File: src/rtl/puf_resp_engine.sv
`default_nettype none
`timescale 1ns/1ps
// ============================================================================
// Module      : puf_resp_engine
// Description : Drives one challenge to a bank of arbiter PUF chains, fires the
//               race VOTE_CNT times (relax/fire half-phases of SETTLE_CYC
//               cycles each), majority-votes every chain and reports the voted
//               bits, per-chain stability and a saturating instability count.
// Revision    : 1.0 - initial release
// ============================================================================
module puf_resp_engine #(
  parameter int CHAL_W     = 128,
  parameter int N_CHAINS   = 4,
  parameter int VOTE_CNT   = 5,
  parameter int SETTLE_CYC = 4
) (
  input  logic                clk,
  input  logic                rst_n,
  input  logic                chal_valid,
  output logic                chal_ready,
  input  logic [CHAL_W-1:0]   chal_in,
  output logic [CHAL_W-1:0]   puf_chal,
  output logic                puf_launch,
  input  logic [N_CHAINS-1:0] puf_resp,
  output logic                resp_valid,
  input  logic                resp_ready,
  output logic [N_CHAINS-1:0] resp_bits,
  output logic [N_CHAINS-1:0] resp_stable,
  output logic [15:0]         unstable_total,
  output logic                busy
);

  localparam int CW = $clog2(VOTE_CNT + 1);
  localparam int PW = (SETTLE_CYC > 1) ? $clog2(SETTLE_CYC) : 1;
  localparam logic [PW-1:0] PHASE_LAST = PW'(SETTLE_CYC - 1);
  localparam logic [CW-1:0] TRIAL_LAST = CW'(VOTE_CNT - 1);
  localparam logic [CW-1:0] VOTE_MAX   = CW'(VOTE_CNT);
  localparam logic [CW-1:0] VOTE_HALF  = CW'(VOTE_CNT / 2);

  // Parameter sanity: an even trial count has no majority, zero-length phases
  // would never let the arbiters settle.
  if ((VOTE_CNT < 1) || ((VOTE_CNT % 2) == 0)) begin : g_bad_vote_cnt
    $error("puf_resp_engine: VOTE_CNT must be odd and >= 1");
  end
  if (SETTLE_CYC < 1) begin : g_bad_settle_cyc
    $error("puf_resp_engine: SETTLE_CYC must be >= 1");
  end

  typedef enum logic [1:0] {
    S_IDLE  = 2'd0,
    S_RELAX = 2'd1,
    S_FIRE  = 2'd2,
    S_DONE  = 2'd3
  } state_t;

  state_t          state;
  logic [PW-1:0]   phase;
  logic [CW-1:0]   trial;
  logic [CW-1:0]   ones_cnt [N_CHAINS];

  logic [N_CHAINS-1:0] vote_bits;
  logic [N_CHAINS-1:0] vote_stable;
  logic [15:0]         unstable_cnt;
  logic [16:0]         total_sum;
  logic [15:0]         total_next;

  // Majority vote, stability flags and saturating update of the unstable count.
  always_comb begin
    vote_bits    = '0;
    vote_stable  = '0;
    unstable_cnt = '0;
    for (int i = 0; i < N_CHAINS; i++) begin
      vote_bits[i]   = (ones_cnt[i] > VOTE_HALF);
      vote_stable[i] = (ones_cnt[i] == '0) || (ones_cnt[i] == VOTE_MAX);
      unstable_cnt   = unstable_cnt + {15'd0, ~vote_stable[i]};
    end
    total_sum  = {1'b0, unstable_total} + {1'b0, unstable_cnt};
    total_next = total_sum[16] ? 16'hFFFF : total_sum[15:0];
  end

  // Control FSM; every output is registered so puf_launch cannot glitch.
  always_ff @(posedge clk or negedge rst_n) begin
    if (!rst_n) begin
      state          <= S_IDLE;
      chal_ready     <= 1'b1;
      puf_chal       <= '0;
      puf_launch     <= 1'b0;
      resp_valid     <= 1'b0;
      resp_bits      <= '0;
      resp_stable    <= '0;
      unstable_total <= '0;
      busy           <= 1'b0;
      phase          <= '0;
      trial          <= '0;
      for (int i = 0; i < N_CHAINS; i++) ones_cnt[i] <= '0;
    end else begin
      case (state)
        S_IDLE: begin
          if (chal_valid && chal_ready) begin
            puf_chal   <= chal_in;
            phase      <= '0;
            trial      <= '0;
            for (int i = 0; i < N_CHAINS; i++) ones_cnt[i] <= '0;
            chal_ready <= 1'b0;
            busy       <= 1'b1;
            state      <= S_RELAX;
          end else begin
            // Re-opens the input one cycle after a result handshake.
            chal_ready <= 1'b1;
          end
        end
        S_RELAX: begin
          if (phase == PHASE_LAST) begin
            phase      <= '0;
            puf_launch <= 1'b1;
            state      <= S_FIRE;
          end else begin
            phase <= phase + PW'(1);
          end
        end
        S_FIRE: begin
          if (phase == PHASE_LAST) begin
            for (int i = 0; i < N_CHAINS; i++)
              ones_cnt[i] <= ones_cnt[i] + CW'(puf_resp[i]);
            phase      <= '0;
            puf_launch <= 1'b0;
            trial      <= trial + CW'(1);
            state      <= (trial == TRIAL_LAST) ? S_DONE : S_RELAX;
          end else begin
            phase <= phase + PW'(1);
          end
        end
        S_DONE: begin
          // First DONE cycle publishes the result (once); later cycles wait.
          if (!resp_valid) begin
            resp_valid     <= 1'b1;
            resp_bits      <= vote_bits;
            resp_stable    <= vote_stable;
            unstable_total <= total_next;
          end else if (resp_ready) begin
            resp_valid <= 1'b0;
            busy       <= 1'b0;
            state      <= S_IDLE;
          end
        end
        default: state <= S_IDLE;
      endcase
    end
  end

endmodule
`default_nettype wire

File: config.mk
export PLATFORM = ihp-sg13g2
export DESIGN_NAME = puf_resp_engine
export DESIGN_NICKNAME = d
export VERILOG_FILES = /design/src/rtl/puf_resp_engine.sv
export SDC_FILE = /design/constraint.sdc
export NUM_CORES = 1
export LEC_CHECK = 0
export ABC_AREA = 1
export BUFFER_PORTS_ARGS = -buffer_cell sg13g2_buf_2
export CORE_MARGIN = 20
export CORE_UTILIZATION = 54
export DETAILED_ROUTE_END_ITERATION = 7
export MAX_ROUTING_LAYER = Metal4
export PLACE_DENSITY = 0.93
export SLEW_MARGIN = 20
export SYNTH_ARGS = -nofsm -noshare
export SYNTH_HDL_FRONTEND = slang
export SYNTH_SLANG_ARGS = --single-unit
File: constraint.sdc
create_clock -name clk -period 3.9 [get_ports clk]
set_input_delay 0.39 -clock clk [delete_from_list [all_inputs] [get_ports clk]]
set_output_delay 0.39 -clock clk [all_outputs]
set_load 0.01 [all_outputs]
==> qor.yml <==
vias: 5459
syn_avg_cell_area_um2: 23.56
synth_area_leaders: "dfrbpq_1, mux2_1, a21oi_1, inv_1, nor2_1"
cellPowerDensity_nw_per_um2: 436.5
cp.required_ns: 4.14
p_clk_share_pct: 23.8
synth_top_area_share_pct: 66.05
post-route-period-util_pct: 50.04
cts_buffers: 49
clock_latency_ns: 0.37
die_width_um: 195.0
fin_tns_setup_ns: 0
final_cell_area_um2: 17480
drive_above_1_share_pct: 38.58
core-area_um2: 23370
combPwrFrac_pct: 25.4
final.setup_skew_ns: 0.008215
cts_tree: "built"
cts_root_buf: "buf_8"
synth-seq-cells: 175
multi_input_area_um2: 3966
crit_type: "register to register"
antenna_found_initial: 0
hold_violations: 0
drv_fanout: 1
initial_core_util_pct: 55.54
n_fill_cell: 874
drc: 0
reg2reg_slack_ns: 1.95
track_usage_pct: 15.08
crit_arrival_ns: 2.19
cts_sinks: 175
yosys_warnings: 1
synth_cells: 551
maxCapViolCount: 0
wl_metal2_um: 18320
busiest_layer: "Metal2"
slew_viol_final: 0
p_leak_uw: 0.5363
areaGrowthSynthToFinish_pct: 34.67
htreeDepth: 5
clkTransAtPathRegs_ns: 0.03
worst_pin_slew_ns: 0.4189
taps: 0
synth_most_common_cell: "dfrbpq_1"
grt_max_degree: 17
wl_metal3_um: 12470
synth_common_cells: "dfrbpq_1, mux2_1, inv_1"
post-cts-setup-buffer-count: 0
power_switching_uw: 1819
rsz0062_at_grt: "false"
synth_nets: 687
seq_area_um2: 8573
dp_hpwl_um: 23960
crit_path_max_fanout: 8
yosysTopAreaCell: "dfrbpq_1"
nNetsFinal: 1069
endpoint_kind: "register"
metal3_usage_pct: 15.31
place.gp.congestion: 0.7923
ir_worst_vdd_mv: 3.288
swShare_pct: 23.84
die_h_um: 195.0
diodes: 0
drt_wl_total_um: 31480
crit_start: "ones_cnt[9]$_DFFE_PN0P_"
syn_area_um2: 12980
seqPwrFrac_pct: 50.8
drt_iter0_markers: 272
io_buffers: 291
ios: 292
setup_viol: 0
r2r-start: "ones_cnt[9]$_DFFE_PN0P_"
ys.flop_type: "dfrbpq_1"
grt_pass1_wl_um: 46350
critPathLaunchType: "register"
wl_per_cell_um: 33.27
hold_class: "primary input to register"
use_metal4_pct: 0.2203
postCtsHoldBufs: 0
placedInstanceArea_um2: 15890
slew_headroom_pct: 83.29
fin_crit_ns: 1.951
num_rows: 40
ctsResizeCount: 0
min_from: "chal_in[41]"
drtAntennaViolNets: 0
fmax_ghz: 0.5124
use_metal2_pct: 29.65
seq_area_frac_synth_pct: 66.05
dieArea_um2: 38040
clock_path_buffers: 3
first_pass_iters: 4
route.metal4.wl_um: 686
grt_pass1_vias: 5732
violations: "fanout limit"
status: "finished, violations left"
synth_cell_types: 25
vias_per_cell: 5.771
p_int_uw: 5810
grt.overflow.total: 0
[critical path, cell delays in order, from the launching register on]
cell      delay [ns]
dfrbpq_1        0.22
xnor2_1         0.17
nand3_1         0.15
a21oi_2         0.10
xnor2_1         0.13
nor2b_2         0.14
nor2b_2         0.05
nor3_2          0.24
nand2_2         0.14
nor2b_2         0.12
nand2_2         0.09
buf_1           0.19
o21ai_1         0.07
[layout by cell type, fill, tap and decap left out, types with 2 or more instances in the layout]
master / instances
a21o_1: 2
a21oi_1: 35
a21oi_2: 2
a22oi_1: 6
buf_1: 57
buf_16: 16
buf_2: 291
buf_8: 33
dfrbpq_1: 175
inv_1: 65
inv_2: 4
mux2_1: 129
nand2_1: 27
nand2_2: 13
nand3_1: 5
nand4_1: 3
nor2_1: 31
nor2b_1: 6
nor2b_2: 3
nor3_1: 18
nor3_2: 2
nor4_1: 3
o21ai_1: 10
xnor2_1: 7
[registers in the layout, summed over array words and instances (netlist names), 2 cells and up]
name            cells
ones_cnt           12
puf_chal          128
resp_bits           4
unstable_total     16
resp_stable         4
state               2
trial               3
phase               2
[path summary, 6_finish.rpt]
path,endpoint,depth (start not counted)
max in group asynchronous,phase[0]$_DFFE_PN0P_,6
min in group asynchronous,puf_chal[88]$_DFFE_PN0P_,2
hold reg to reg,busy$_DFFE_PN0P_,2
setup reg to reg,unstable_total[3]$_DFFE_PN0P_,12
setup / recovery,unstable_total[3]$_DFFE_PN0P_,12
hold / removal,puf_chal[41]$_DFFE_PN0P_,2
[layout make-up]
class,instances,share of cell area [%]
Clock buffer,49,8.605
Clock inverter,15,0.4671
Inverter,54,1.723
Multi-Input combinational cell,305,22.69
Sequential cell,175,49.05
Timing Repair Buffer,348,17.47
[metrics by stage]
stage	hold slack [ns]	setup WS, ns	total power [µW]	cells	util [%]
5_1_grt	0.1764	1.696	7926	946	74.80
3_5_place_dp	0.2890	1.790	5788	882	68.01
2_1_floorplan	0.2726	2.359	4845	551	-
3_3_place_gp	0.2833	1.880	5712	882	68.01
6_report	0.2090	1.949	7630	946	74.80
4_1_cts	0.1851	1.962	7656	946	74.80
[cells by family (layout without fill, tap and decap cells)]
kind of cell	count (synthesis)	count (layout)	share of synthesized area, %
flip-flops	175	175	66.05
multiplexers	129	129	18.03
AND/OR/NAND/NOR	113	113	7.562
buffers and inverters	71	466	3.397
AO/OA/AOI/OAI	55	55	4.066
XOR/XNOR	8	8	0.8946
[power by group through the flow]
stage | Clock (µW) | Combinational [µW] | Sequential [µW]
after floorplan | 0 | 888 | 3960
after global placement | 0 | 1860 | 3850
after detailed placement | 0 | 1910 | 3880
after CTS | 1820 | 1950 | 3880
after global routing | 1910 | 2090 | 3930
final | 1810 | 1940 | 3870
[routing by layer]
metal   vias up  share of wire, %
Metal4        0               2.2
Metal5        -                 0
Metal2     2555                58
Metal3      115                40
Metal1     2789                 -
Note: power is estimated with default switching activity, not from simulation.
